### src/rtl/axi_write_sequencer.sv
// rtl/axi_write_sequencer.sv - AXI4 write-path sequencer: AW burst check, beat/address pairing, B response
module axi_write_sequencer #(
  localparam int ADDR_WIDTH = 12,
  localparam int DATA_WIDTH = 32
) (
  input  logic                    clk,
  input  logic                    reset_n,
  // AW channel from master
  input  logic [ADDR_WIDTH-1:0]   s_awaddr,
  input  logic [7:0]              s_awlen,
  input  logic [2:0]              s_awsize,
  input  logic [1:0]              s_awburst,
  input  logic                    s_awvalid,
  output logic                    s_awready,
  // W channel from master
  input  logic [DATA_WIDTH-1:0]   s_wdata,
  input  logic [DATA_WIDTH/8-1:0] s_wstrb,
  input  logic                    s_wlast,
  input  logic                    s_wvalid,
  output logic                    s_wready,
  // B channel to master
  output logic [1:0]              s_bresp,
  output logic                    s_bvalid,
  input  logic                    s_bready,
  // AW forward to the address counter
  output logic [ADDR_WIDTH-1:0]   c_awaddr,
  output logic [7:0]              c_awlen,
  output logic [2:0]              c_awsize,
  output logic [1:0]              c_awburst,
  output logic                    c_awvalid,
  input  logic                    c_awready,
  // Per-beat address stream from the counter
  input  logic [ADDR_WIDTH-1:0]   c_addr_data,
  input  logic                    c_addr_valid,
  output logic                    c_addr_ready,
  // Flat register-write port
  output logic                    o_wr_en,
  output logic [ADDR_WIDTH-1:0]   o_wr_addr,
  output logic [DATA_WIDTH-1:0]   o_wr_data,
  output logic [DATA_WIDTH/8-1:0] o_wr_strb,
  output logic [7:0]              o_err_count
);

  localparam logic [1:0]          RESP_OKAY   = 2'b00;
  localparam logic [1:0]          RESP_SLVERR = 2'b10;
  localparam logic [ADDR_WIDTH:0] WINDOW_END  = 13'd4096;

  typedef enum logic [1:0] {
    IDLE  = 2'd0,
    DATA  = 2'd1,
    DRAIN = 2'd2,
    RESP  = 2'd3
  } state_e;

  state_e                  state_q, state_d;
  logic [7:0]              len_q, len_d;
  logic [8:0]              count_q, count_d;
  logic                    wlast_err_q, wlast_err_d;
  logic [1:0]              bresp_q, bresp_d;
  logic                    wr_en_q, wr_en_d;
  logic [ADDR_WIDTH-1:0]   wr_addr_q, wr_addr_d;
  logic [DATA_WIDTH-1:0]   wr_data_q, wr_data_d;
  logic [DATA_WIDTH/8-1:0] wr_strb_q, wr_strb_d;
  logic [7:0]              err_cnt_q, err_cnt_d;

  logic [ADDR_WIDTH:0]     burst_end;
  logic                    aw_err;
  logic                    last_beat;

  // One bit of headroom so a burst ending exactly at the window top stays legal
  assign burst_end = {1'b0, s_awaddr} + ({4'b0000, {1'b0, s_awlen} + 9'd1} << 2);

  assign aw_err = (s_awburst != 2'b01)
                | (s_awsize != 3'd2)
                | (s_awaddr[1:0] != 2'b00)
                | (burst_end > WINDOW_END);

  assign last_beat = (count_q == {1'b0, len_q});

  assign c_awaddr  = s_awaddr;
  assign c_awlen   = s_awlen;
  assign c_awsize  = s_awsize;
  assign c_awburst = s_awburst;

  assign s_bvalid    = (state_q == RESP);
  assign s_bresp     = bresp_q;
  assign o_wr_en     = wr_en_q;
  assign o_wr_addr   = wr_addr_q;
  assign o_wr_data   = wr_data_q;
  assign o_wr_strb   = wr_strb_q;
  assign o_err_count = err_cnt_q;

  always_ff @(posedge clk or negedge reset_n) begin
    if (!reset_n) begin
      state_q     <= IDLE;
      len_q       <= '0;
      count_q     <= '0;
      wlast_err_q <= 1'b0;
      bresp_q     <= RESP_OKAY;
      wr_en_q     <= 1'b0;
      wr_addr_q   <= '0;
      wr_data_q   <= '0;
      wr_strb_q   <= '0;
      err_cnt_q   <= '0;
    end else begin
      state_q     <= state_d;
      len_q       <= len_d;
      count_q     <= count_d;
      wlast_err_q <= wlast_err_d;
      bresp_q     <= bresp_d;
      wr_en_q     <= wr_en_d;
      wr_addr_q   <= wr_addr_d;
      wr_data_q   <= wr_data_d;
      wr_strb_q   <= wr_strb_d;
      err_cnt_q   <= err_cnt_d;
    end
  end

  always_comb begin
    state_d      = state_q;
    len_d        = len_q;
    count_d      = count_q;
    wlast_err_d  = wlast_err_q;
    bresp_d      = bresp_q;
    wr_en_d      = 1'b0;
    wr_addr_d    = wr_addr_q;
    wr_data_d    = wr_data_q;
    wr_strb_d    = wr_strb_q;
    err_cnt_d    = err_cnt_q;
    s_awready    = 1'b0;
    s_wready     = 1'b0;
    c_awvalid    = 1'b0;
    c_addr_ready = 1'b0;

    unique case (state_q)
      IDLE: begin
        if (aw_err) begin
          // Illegal bursts never reach the counter; accept and drain them locally
          s_awready = 1'b1;
          if (s_awvalid) begin
            len_d       = s_awlen;
            count_d     = '0;
            wlast_err_d = 1'b0;
            state_d     = DRAIN;
          end
        end else begin
          c_awvalid = s_awvalid;
          s_awready = c_awready;
          if (s_awvalid && c_awready) begin
            len_d       = s_awlen;
            count_d     = '0;
            wlast_err_d = 1'b0;
            state_d     = DATA;
          end
        end
      end

      DATA: begin
        s_wready     = c_addr_valid;
        c_addr_ready = s_wvalid;
        if (s_wvalid && c_addr_valid) begin
          wr_en_d     = 1'b1;
          wr_addr_d   = c_addr_data;
          wr_data_d   = s_wdata;
          wr_strb_d   = s_wstrb;
          wlast_err_d = wlast_err_q | (s_wlast != last_beat);
          count_d     = count_q + 9'd1;
          // The beat count, not WLAST, ends the burst
          if (last_beat) begin
            state_d = RESP;
            bresp_d = wlast_err_d ? RESP_SLVERR : RESP_OKAY;
          end
        end
      end

      DRAIN: begin
        s_wready = 1'b1;
        if (s_wvalid) begin
          count_d = count_q + 9'd1;
          if (last_beat) begin
            state_d = RESP;
            bresp_d = RESP_SLVERR;
          end
        end
      end

      RESP: begin
        if (s_bready) begin
          state_d = IDLE;
          if ((bresp_q == RESP_SLVERR) && (err_cnt_q != 8'hFF)) begin
            err_cnt_d = err_cnt_q + 8'd1;
          end
        end
      end

      default: state_d = IDLE;
    endcase
  end

endmodule
### config.mk
export PLATFORM = ihp-sg13g2
export DESIGN_NAME = axi_write_sequencer
export DESIGN_NICKNAME = d
export VERILOG_FILES = /design/src/rtl/axi_write_sequencer.sv
export SDC_FILE = /design/constraint.sdc
export NUM_CORES = 1
export LEC_CHECK = 0
export ABC_AREA = 0
export BUFFER_PORTS_ARGS = -buffer_cell sg13g2_buf_4
export CORE_MARGIN = 20
export CORE_UTILIZATION = 46
export DETAILED_ROUTE_END_ITERATION = 10
export GPL_TIMING_DRIVEN = 0
export PLACE_DENSITY_LB_ADDON = 0.25
export SLEW_MARGIN = 10
export SYNTH_ARGS = -nofsm -noshare
export SYNTH_HDL_FRONTEND = slang
export SYNTH_SLANG_ARGS = --single-unit
### constraint.sdc
create_clock -name clk -period 2.15 [get_ports clk]
set_clock_uncertainty 0.1 [all_clocks]
set_input_delay 0.215 -clock clk [delete_from_list [all_inputs] [get_ports clk]]
set_output_delay 0.215 -clock clk [all_outputs]
set_load 0.05 [all_outputs]
# [After elaboration in Yosys (flattened, before gate mapping)]
# Cells that the tools add are included.
[op_classes] addsub=4 magnitude_cmp=1 eq_ne=17 muxes=36 bitwise=4 n_reduce_logical=16
[ops] cell="2-to-1 mux 9 bit" n=5
[ops] cell="case mux 9 bit (3 select lines)" n=1
[ops] cell="2-to-1 mux 2 bit" n=12
[ops] cell="2-to-1 mux 8 bit" n=3
[ops] cell="AND reduction 5 bit" n=3
[ops] cell="adder 12 x 11 -> 13 bit" n=1
[ops] cell="greater-than comparator 13 bit (second input constant)" n=1
[ops] cell="2-to-1 mux 1 bit" n=11
[ops] cell="inequality test 2 bit (second input constant)" n=5
[ops] cell="adder 8 x 1 -> 9 bit (second input constant)" n=1
[ops] cell="adder 9 x 1 -> 9 bit (second input constant)" n=1
[ops] cell="equality test 9 x 8 -> 1 bit" n=1
[ops] cell="adder 8 x 1 -> 8 bit (second input constant)" n=1
[ops] cell="inequality test 8 bit (second input constant)" n=1
[ops] cell="case mux 2 bit (4 select lines)" n=1
[ops] cell="nonzero test 2 bit" n=4
[ops] cell="equality test 2 bit (second input constant)" n=3
[ops] cell="inequality test 3 bit (second input constant)" n=2
[ops] cell="AND reduction 3 bit" n=2
[ops] cell="inequality test 2 x 1 -> 1 bit (second input constant)" n=2
[ops] cell="bitwise OR 1 bit" n=4
[ops] cell="case mux 1 bit (2 select lines)" n=2
[ops] cell="case mux 2 bit (2 select lines)" n=1
[ops] cell="AND reduction 4 bit" n=1
[ops] cell="other kinds (7)" n=9
[totals] regBits=79 out_inout_bits=89 elab_cells=88

# [Depth between registers and ports, before layout]
# Gate-level depths: netlist (run 1).
[depth] depth_word=7 mapped_depth=12 depth_no_buf=10

# [Worst setup path after synthesis (run 1)]
# OpenSTA, ideal clock, no wires.
[synth_path] kind="input -> output" startpoint="input s_awlen[2]" endpoint="output s_awready" t_arrival_ps=1646 required_time_ps=1835 path_slack_ps=189 path_stages=10 path_cell_list="buf_8 > and4_1 > and3_1 > or3_2 > o21ai_1 > a221oi_1 > a221oi_1 > o21ai_1 > a21oi_2 > nor2b_1"
[synth_via] elab_chain_len=6
[synth_lines] item="from (decl)" line="10" rtl="input logic [7:0] s_awlen,"
[synth_lines] item="adder 8 x 1 -> 9 bit" line="71" rtl="assign burst_end = {1'b0, s_awaddr} + ({4'b0000, {1'b0, s_awlen} + 9'd1} << 2);"
[synth_lines] item="adder 12 x 11 -> 13 bit" line="71"
[synth_lines] item="greater-than comparator 13 bit" line="76" rtl="| (burst_end > WINDOW_END);"
[synth_lines] item="bitwise OR 1 bit" line="76"
[synth_lines] item="2-to-1 mux 1 bit" line="137" rtl="if (aw_err) begin"
[synth_lines] item="2-to-1 mux 1 bit" line="135" rtl="unique case (state_q)"
[synth_lines] item="to (decl)" line="14" rtl="output logic s_awready,"
# Every way passes these cells.

# [Worst setup path in the final report (run 1)]
# Same ends and word-level chain as after synthesis.

==> run_results.csv, run 1 <==
group,metric,value,unit
run_status,status,"finished, violations left",
run_status,violations,"max-fanout violations",
synthesis,synth_most_common_cell,"dfrbpq_1",
global_route,grt_pass1_wl,28300,µm
die,die-area,27400,µm²
pwr,p_comb_frac,0.344,
synthesis,ys.flop_type,"dfrbpq_1",
synthesis,ys_seq_elements,78,
die,tapCellCount,0,
finish,final_nets,741,
clocking,clock_latency,0.33,ns
placement,dp_slack,-0.440,ns
routing,routed_wl,19000,µm
die,rows,32,
clocking,cts_tree,"built",
routing,drc,0,
clocking,clk_path_buf_depth,2,
die,ios,170,
clocking,cts_root_buffer,"buf_4",
placement,portBuffers,165,
setup_path,crit_path_start_kind,"primary input",
flow_run,cap_viol_max_count,0,
sta,relSlewSlack,0.780,
setup_path,cp_common_cell,"buf_8",
die,die_h,165,µm
finish,final_area,11300,µm²
pwr,power_density,518,nW/µm²
clocking,numCtsBuffers,17,
synthesis,synth_cells,383,
die,die-width,165,µm
placement,dpl.hpwl,13900,µm
synthesis,ys_types,34,
pwr,p_leak,360,nW
synthesis,synth-seq-area-share,0.528,
die,core_area,15100,µm²
pwr,p_sw_frac,0.297,
placement,gp_congestion,0.584,
routing,via_count,3713,
finish,syn2layout_area_growth,56.1,%
clocking,cts.sinks,78,
placement,place_area,9830,µm²
pwr,pwr-share-clk,0.163,
setup_path,crit_type,"in -> out",
global_route,grt_use_total,0.0942,
finish,fin_cells,660,
setup_path,critPathMaxFanout,8,
sta,slew_viol_final,0,
synthesis,syn_area_per_cell,18.9,µm²
synthesis,synth_top_area_frac,0.528,
setup_path,crit_path_top_delay_cell,"and4_1",
min_path,hp-class,"in -> reg",
pwr,seqPwrFrac,0.493,
min_path,worstHoldStart,"s_wlast",
clocking,cts_max_level,4,
synthesis,synthTopCellsByArea,"dfrbpq_1 (53%), mux2_1 (14%), xnor2_1 (4.0%)",
setup_path,r2r_start,"state_q[0]$_DFFE_PN0P_",
setup_path,cp_cell_sequence,"buf_8, buf_2, and4_1, and3_2, or3_2, o21ai_1, a221oi_1, a221oi_1, o21ai_1, a21oi_2, buf_8, nor2b_2, buf_8",
routing,drt_iter0_drc,185,
global_route,grt_max_degree,17,
die,start_util,0.479,
synthesis,ys.warnings.count,1,
synthesis,yosys.area.top_type,"dfrbpq_1",
routing,vias_per_cell,5.63,
sta,drv_fanout,1,
finish,antenna_cells,0,
synthesis,netlist_top_cells_count,"dfrbpq_1 (78), mux2_1 (56), buf_1 (36)",
routing,drtAntennaViolNets,0,
setup_path,slowest_delay,0.21,ns
synthesis,synth_area,7230,µm²
sta,finalWorstSetupSlack,0.0890,ns
sta,period_minus_slack,2.06,ns
finish,drive_above_1_share,0.305,
pwr,p_sw,1.74,mW
sta,setup_viol,0,
sta,worst_pin_slew,0.552,ns
min_path,hold_depth,4,
setup_path,cp_top_family,"compound AO/OA/AOI/OAI gates",
pwr,power.internal,4.11,mW
setup_path,cp-end-kind,"output port",
routing,wl_per_cell,28.8,µm
global_route,gr-total-overflow,0,
setup_path,critPathBufInv,4,
sta,fin_crit_sh,0.959,
setup_path,r2r_slack,0.37,ns
setup_path,r2r_cells,9,
routing,drt_first_pass_iters,4,
clocking,path_clk_slew,0.03,ns
global_route,grt_pass1_vias,3861,
min_path,hold_path_end,"wlast_err_q$_DFFE_PN0P_",
synthesis,synth_nets,464,
sta,timing_hold_violations_final,0,
sta,clock.fmax,0.485,GHz
placement,dp_cells,576,
global_route,antenna_found_initial,0,
pwr,ir_worst_vdd,9230,µV
setup_path,required,1.84,ns
setup_path,timing.rr.end,"o_wr_data[9]$_DFFE_PN0P_",
pwr,total_power,5.85,mW
setup_path,arrival,1.75,ns
==> tightest hold or removal path, stage by stage <==
cell	delay, ns
buf_4	0.06
xor2_1	0.06
nand2_1	0.04
o21ai_1	0.04
==> cell type report <==
class                   instances  area (µm²)
plain buffers                  40         337
clock buffers                  17         392
clock inverters                 2        10.9
fillers                       585        3810
inverters                      16        87.1
multi-input cells             248        3000
flip-flops and latches         78        3820
tie cells                       1        7.26
repair buffers                258        3630
==> metrics by stage <==
| stage | util | setup TNS, ns | hold slack, ns |
|---|---|---|---|
| after floorplan | - | 0 | 0.178 |
| after global placement | 0.638 | 0 | 0.186 |
| after detailed placement | 0.651 | -4.41 | 0.192 |
| after CTS | 0.739 | 0 | 0.00250 |
| after global routing | 0.748 | -0.0257 | 0.00398 |
| final | 0.748 | 0 | 0.0135 |
==> cell families (layout without fill, tap and decap cells) <==
| logic type | Yosys count | after routing | share of synthesized area |
|---|---|---|---|
| mux | 56 | 56 | 0.140 |
| buf+inv | 56 | 333 | 0.0587 |
| compound gates | 48 | 48 | 0.0715 |
| simple gates | 119 | 119 | 0.150 |
| xor+xnor | 25 | 25 | 0.0502 |
| other cells | 1 | 1 | 0.00100 |
| flops | 78 | 78 | 0.528 |
==> power by group through the flow <==
stage,sequential [mW],combinational (mW),clock [mW]
final,2.88,2.01,0.952
after global placement,2.87,1.87,0
after global routing,2.92,2.13,1.02
after floorplan,3.36,0.672,0
after detailed placement,2.89,1.92,0
after CTS,2.87,2.00,0.955
==> per-layer routing <==
layer | routed length [µm] | global-route usage | vias up | share of wire
Metal1 | - | - | 1928 | -
Metal2 | 10200 | 0.243 | 1705 | 0.54
Metal3 | 8050 | 0.140 | 80 | 0.42
Metal4 | 743 | 0.00606 | 0 | 0.039
Metal5 | 0 | 0 | - | 0
==> worst max-delay path by stage <==
stage               start              endpoint  slack (ns)  cells past startpoint
3_5_place_dp   s_awlen[0]  len_q[6]$_DFFE_PN0P_       -0.44                     15
3_3_place_gp   s_awlen[4]  len_q[0]$_DFFE_PN0P_        0.05                     12
5_1_grt        s_awlen[2]             s_awready       -0.01                     13
2_1_floorplan  s_awlen[2]             s_awready        0.19                     10
4_1_cts        s_awlen[0]             s_awready        0.02                     13
6_report       s_awlen[2]             s_awready        0.09                     13
==> flip-flops by register name (all words and copies together) (netlist names) <==
signal       flops
o_wr_en          1
o_wr_addr       12
o_wr_strb        4
len_q            8
count_q          9
s_bresp          1
state_q          2
wlast_err_q      1
o_wr_data       32
o_err_count      8
==> layout by cell type, fill, tap and decap left out, types with 13 or more instances in the layout <==
cell and n:
buf_4 166, dfrbpq_1 78, buf_1 70, mux2_1 56, dlygate4sd3_1 56, buf_8 22, nand3_1 21, nand2_1 20
xnor2_1 20, nor2_1 19, inv_1 18, o21ai_1 14, a21oi_1 13
==> what timing repair did <==
| item | 4_1_cts | 5_1_grt |
|---|---|---|
| gates resized for setup | 5 | 10 |
| hold buffers | 55 | 1 |
| pin swaps | 2 | 11 |
| setup endpoints to repair | 9 | 9 |
| setup buffers | 1 | 8 |
| hold endpoints to repair | 55 | 1 |
(Power assumes the default switching activity.)
==> run 2, diff against run 1 <==
--- a/config.mk
+++ b/config.mk
@@ -6,6 +6,7 @@
 export NUM_CORES = 1
 export LEC_CHECK = 0
 export ABC_AREA = 0
+export ABC_CLOCK_PERIOD_IN_PS = 2150
 export BUFFER_PORTS_ARGS = -buffer_cell sg13g2_buf_4
 export CORE_MARGIN = 20
 export CORE_UTILIZATION = 46
==> constraint.sdc (replaced) <==
create_clock -name clk -period 2.15 [get_ports clk]
set_clock_uncertainty 0.1 [all_clocks]
set_input_delay 0.215 -clock clk [delete_from_list [all_inputs] [get_ports clk]]
set_output_delay 0.215 -clock clk [all_outputs]
set_load 0.1 [all_outputs]
==> run 2 against run 1 <==
  * The run still ends with max-fanout violations unresolved
  * Sequential cell count unchanged
  * First-iteration DRC count up 9.2%
  * Global-route usage up 0.46 points
  * Setup slack got worse by 0.0064 ns
  * Clock power hardly changed
  * Register-to-register slack worse by 0.04 ns
  * Cell area is essentially flat
  * Cell count shrank 0.15%
  * Combinational power up 35%
  * Critical path depth did not move
  * Non-clock buffer count decreased by 1
  * Count of clock-buffer cells in the layout unchanged
  * Largest power group unchanged
==> run_results.csv, run 2 (synthesized netlist as in run 1, its figures left out) <==
group,metric,value,unit
placement,gp_congestion,0.555,
routing,drtAntennaViolNets,0,
sta,worst_pin_slew,0.614,ns
placement,dp_slack,-0.463,ns
min_path,hold_path_end,"state_q[0]$_DFFE_PN0P_",
sta,timing_hold_violations_final,0,
finish,antenna_cells,0,
clocking,clock_latency,0.33,ns
die,die_h,165,µm
min_path,hold_depth,4,
setup_path,cp_cell_sequence,"buf_4, buf_8, o21ai_1, a221oi_1, a21oi_2, a221oi_1, a221oi_1, a221oi_1, o21ai_1, nand2_2, nand2b_1, nor2_2, buf_8",
finish,layout_common_cells,"buf_4 (167), dfrbpq_1 (78), buf_1 (68)",
pwr,total_power,6.57,mW
sta,setup_tns,0,ns
routing,via_count,3751,
routing,wl_metal2,11100,µm
sta,fin_crit_sh,0.962,
die,ios,170,
placement,dpl.hpwl,14200,µm
setup_path,r2r_slack,0.33,ns
min_path,worstHoldStart,"s_bready",
sta,slew_viol_final,0,
clocking,numCtsBuffers,17,
die,rows,32,
finish,largest_reg_flops,32,
die,core_area,15100,µm²
setup_path,critical_path_depth,13,
finish,fin_cells,659,
finish,final_nets,740,
global_route,grt_max_degree,17,
global_route,antenna_found_initial,0,
sta,hold_slack,0.0539,ns
sta,period_minus_slack,2.07,ns
clocking,cts_tree,"built",
placement,place_area,9840,µm²
routing,wl_per_cell,30.2,µm
setup_path,critPathMaxFanout,8,
finish,syn2layout_area_growth,56.2,%
setup_path,required,1.84,ns
run_status,status,"finished, violations left",
global_route,gr-total-overflow,0,
pwr,p_leak,359,nW
sta,relSlewSlack,0.755,
die,die-area,27400,µm²
setup_path,slowest_delay,0.20,ns
clocking,clk_path_buf_depth,2,
placement,portBuffers,165,
setup_path,critPathBufInv,3,
sta,setup_viol,0,
clocking,path_clk_slew,0.03,ns
routing,drt_iter0_drc,202,
setup_path,crit_type,"in -> out",
pwr,power_density,581,nW/µm²
routing,drc,0,
setup_path,arrival,1.75,ns
min_path,hp-class,"in -> reg",
routing,drt_first_pass_iters,4,
run_status,violations,"max-fanout violations",
sta,finalWorstSetupSlack,0.0826,ns
routing,wl_metal3,8200,µm
die,die-width,165,µm
die,start_util,0.479,
clocking,cts.sinks,78,
setup_path,r2r_cells,9,
clocking,cts_max_level,4,
finish,final_common_cell,"buf_4",
routing,metal4_length,586,µm
setup_path,cp-end-kind,"output port",
pwr,ir_worst_vdd,8720,µV
global_route,grt_pass1_vias,3937,
routing,routed_wl,19900,µm
finish,drive_above_1_share,0.305,
global_route,grt_pass1_wl,29700,µm
setup_path,cp_common_cell,"a221oi_1",
setup_path,timing.rr.end,"o_wr_data[14]$_DFFE_PN0P_",
setup_path,crit_path_top_delay_cell,"a221oi_1",
setup_path,crit_path_start_kind,"primary input",
die,tapCellCount,0,
finish,utilization,0.748,
setup_path,cp_top_family,"compound AO/OA/AOI/OAI gates",
finish,final_area,11300,µm²
setup_path,r2r_start,"state_q[0]$_DFFE_PN0P_",
sta,clock.fmax,0.484,GHz
placement,dp_cells,576,
global_route,grt_use_total,0.0987,
flow_run,cap_viol_max_count,0,
clocking,cts_root_buffer,"buf_4",
routing,vias_per_cell,5.69,
sta,drv_fanout,1,
-- run 2: changes by cell type in the layout (fill, tap and decap cells not counted), sizes merged --
cell         previous run  this run
buf                   259       257
dlygate4sd3            56        57
-- run 2: routing by layer --
metal,GRT usage,up-vias,share of wire
Metal2,0.269,1752,0.56
Metal3,0.140,73,0.41
Metal4,0.00135,0,0.029
Metal1,-,1926,-
Metal5,0,-,0
-- run 2: layout make-up --
cell class | count | area [µm²]
timing repair buffer | 257 | 3640
tie | 1 | 7.26
clock inverter | 2 | 10.9
fill | 589 | 3800
sequential | 78 | 3820
inverter | 16 | 87.1
buffer | 40 | 337
clock buffer | 17 | 392
multi-input combinational | 248 | 3000
-- run 2: where the power goes --
| group | switching (mW) | internal (mW) |
|---|---|---|
| registers | 0.241 | 2.65 |
| logic | 1.81 | 0.913 |
| clock network | 0.389 | 0.563 |
-- run 2: repair_timing --
item                                    CTS  global route
gates cloned                              0             0
hold endpoints to repair                 55             2
setup buffers                             1             7
gates resized for setup                   8             6
endpoints found under the setup margin   10             9
hold buffers                             55             2
pin swaps                                 2            12
-- run 2: worst max path at each step --
stage | start | end | slack, ns
final | s_awlen[0] | c_awvalid | 0.08
after global routing | s_awlen[0] | c_awvalid | -0.07
after CTS | s_awlen[0] | c_awvalid | 0.008
after detailed placement | s_awlen[0] | len_q[2]$_DFFE_PN0P_ | -0.46
after global placement | s_awlen[4] | len_q[6]$_DFFE_PN0P_ | 0.03
after floorplan | s_awlen[2] | s_awready | 0.18
-- run 2: worst reg2reg max path: stages, from the launching register on --
cell and delay [ns]:
dfrbpq_1 0.17, buf_1 0.07, buf_1 0.15, nor2b_1 0.19, and2_1 0.15, and2_1 0.09
buf_1 0.14, buf_1 0.14, buf_1 0.26, mux2_1 0.25
==> run 3, diff against run 2 <==
--- a/config.mk
+++ b/config.mk
@@ -12,7 +12,7 @@
 export CORE_UTILIZATION = 46
 export DETAILED_ROUTE_END_ITERATION = 10
 export GPL_TIMING_DRIVEN = 0
-export PLACE_DENSITY_LB_ADDON = 0.25
+export PLACE_DENSITY = 0.77
 export SLEW_MARGIN = 10
 export SYNTH_ARGS = -nofsm -noshare
 export SYNTH_HDL_FRONTEND = slang
==> run 3 against run 2 <==
  * Clock power grew 0.5%
  * The flow still finishes with violations (max-fanout violations)
  * Setup slack worse by 0.023 ns
  * Critical path type unchanged
  * Global-route usage is 0.32 points higher
  * Die area unchanged
  * Critical endpoint unchanged
  * Power increased by 0.32%
  * Wire length increased by 4.2%
  * Hold slack worse by 0.044 ns
  * Non-clock buffer count increased by 1
==> run_results.csv, run 3 (synthesized netlist as in run 1, its figures left out) <==
group,metric,value,unit
die,core_area,15100,µm²
clocking,cts_root_buffer,"buf_4",
die,die-width,165,µm
sta,slew_viol_final,0,
die,ios,170,
setup_path,crit_type,"in -> out",
global_route,antenna_found_initial,0,
clocking,cts_tree,"built",
routing,drtAntennaViolNets,0,
sta,period_minus_slack,2.09,ns
sta,relSlewSlack,0.780,
min_path,hp-class,"in -> reg",
routing,via_count,3838,
setup_path,r2r_cells,9,
die,start_util,0.479,
setup_path,critPathMaxFanout,7,
placement,dp_slack,-0.483,ns
global_route,grtUsagemetal3,0.155,
placement,gp_congestion,0.606,
routing,drt_iter0_drc,248,
pwr,p_leak,359,nW
finish,final_nets,741,
setup_path,required,1.84,ns
clocking,clk_path_buf_depth,2,
global_route,gr-total-overflow,0,
finish,largest_reg_flops,32,
global_route,grt_pass1_wl,30300,µm
clocking,numCtsBuffers,17,
run_status,violations,"max-fanout violations",
finish,final_common_cell,"buf_4",
placement,dpl.hpwl,14700,µm
sta,clock.fmax,0.478,GHz
flow_run,cap_viol_max_count,0,
routing,drc,0,
setup_path,arrival,1.78,ns
finish,antenna_cells,0,
clocking,clock_latency,0.33,ns
sta,setup_viol,0,
die,rows,32,
clocking,cts_max_level,4,
routing,routed_wl,20700,µm
clocking,cts.sinks,78,
finish,layout_common_cells,"buf_4 (165), dfrbpq_1 (78), buf_1 (72)",
setup_path,r2r_slack,0.38,ns
sta,fin_crit_sh,0.972,
finish,drive_above_1_share,0.303,
min_path,hold_path_end,"len_q[6]$_DFFE_PN0P_",
sta,rsz0062_at_grt,"true",
setup_path,timing.rr.end,"o_wr_data[14]$_DFFE_PN0P_",
routing,vias_per_cell,5.82,
die,die_h,165,µm
min_path,worstHoldStart,"s_awlen[6]",
sta,worst_pin_slew,0.552,ns
routing,drt_first_pass_iters,4,
global_route,top_usage_layer,"Metal2",
finish,syn2layout_area_growth,56.7,%
global_route,grt_use_total,0.102,
routing,wl_per_cell,31.4,µm
clocking,path_clk_slew,0.03,ns
sta,drv_fanout,1,
global_route,grt_use_metal4,0,
min_path,hold_depth,2,
global_route,grt_pass1_vias,3948,
sta,finalWorstSetupSlack,0.0598,ns
pwr,ir_worst_vdd,8830,µV
global_route,use_metal2,0.265,
run_status,status,"finished, violations left",
sta,hold_slack,0.00981,ns
sta,timing_hold_violations_final,0,
global_route,grt_max_degree,17,
die,die-area,27400,µm²
pwr,power_density,581,nW/µm²
setup_path,crit_path_start_kind,"primary input",
placement,portBuffers,165,
die,tapCellCount,0,
setup_path,cp-end-kind,"output port",
setup_path,r2r_start,"state_q[0]$_DFFE_PN0P_",
==> run 3: cell count changes in the layout (fill, tap and decap cells not counted) <==
cell,previous run,this run
buf_1,68,72
buf_16,0,2
buf_4,167,165
dlygate4sd3_1,57,54
nor3_1,9,10
nor3_2,1,0
==> run 3: where the power goes <==
part / internal [mW] / switching, mW
clock network: 0.563 / 0.394
registers: 2.65 / 0.240
logic: 0.918 / 1.82
total: 4.13 / 2.45
==> run 3: what timing repair did <==
item	4_1_cts	5_1_grt
setup buffers	5	7
gates resized for setup	8	9
endpoints found under the hold margin	54	0
pin swaps	7	9
setup endpoints to repair	10	8
hold buffers	54	0
cloned	0	0
==> run 3: worst max path at each step <==
stage	startpoint	endpoint	slack, ns	depth (start not counted)
2_1_floorplan	s_awlen[2]	s_awready	0.18	10
3_3_place_gp	s_awlen[4]	len_q[0]$_DFFE_PN0P_	0.04	12
3_5_place_dp	s_awlen[0]	len_q[0]$_DFFE_PN0P_	-0.48	15
4_1_cts	s_awlen[2]	c_awvalid	0.003	14
5_1_grt	s_awlen[0]	c_awvalid	-0.10	14
6_report	s_awlen[0]	c_awvalid	0.06	15
==> run 3: metal layers <==
layer   wire length [µm]  share of wire
Metal4               628          0.030
Metal3              9210           0.44
Metal2             10900           0.52
Metal5                 0              0
==> run 3: cell type report <==
cell class,count,area (µm²)
flip-flops and latches,78,3820
plain buffers,40,337
tie cells,1,7.26
multi-input cells,248,3000
inverters,16,87.1
clock buffers,17,392
repair buffers,258,3680
clock inverters,2,10.9
fillers,577,3760
==> run 3: stage by stage <==
step                std cells  TNS [ns]  utilization  instance area (µm²)  power [mW]
floorplan                 383         0            -                 7240        4.71
global placement          548         0        0.638                 9640        5.44
detailed placement        575     -5.52        0.651                 9830        5.51
CTS                       653         0        0.741                11200        6.53
global route              660    -0.136        0.751                11300        6.80
finish                    660         0        0.751                11300        6.59
==> run 3: critical path, stage by stage <==
cell and delay, ns:
buf_16 0.05, buf_16 0.06, o21ai_1 0.10, buf_1 0.09, nand2_1 0.04, nand3_1 0.15, a221oi_1 0.21, a221oi_1 0.08
a221oi_1 0.19, o21ai_1 0.15, buf_1 0.10, nand2_2 0.05, nand2b_1 0.08, nor2_2 0.08, buf_8 0.12
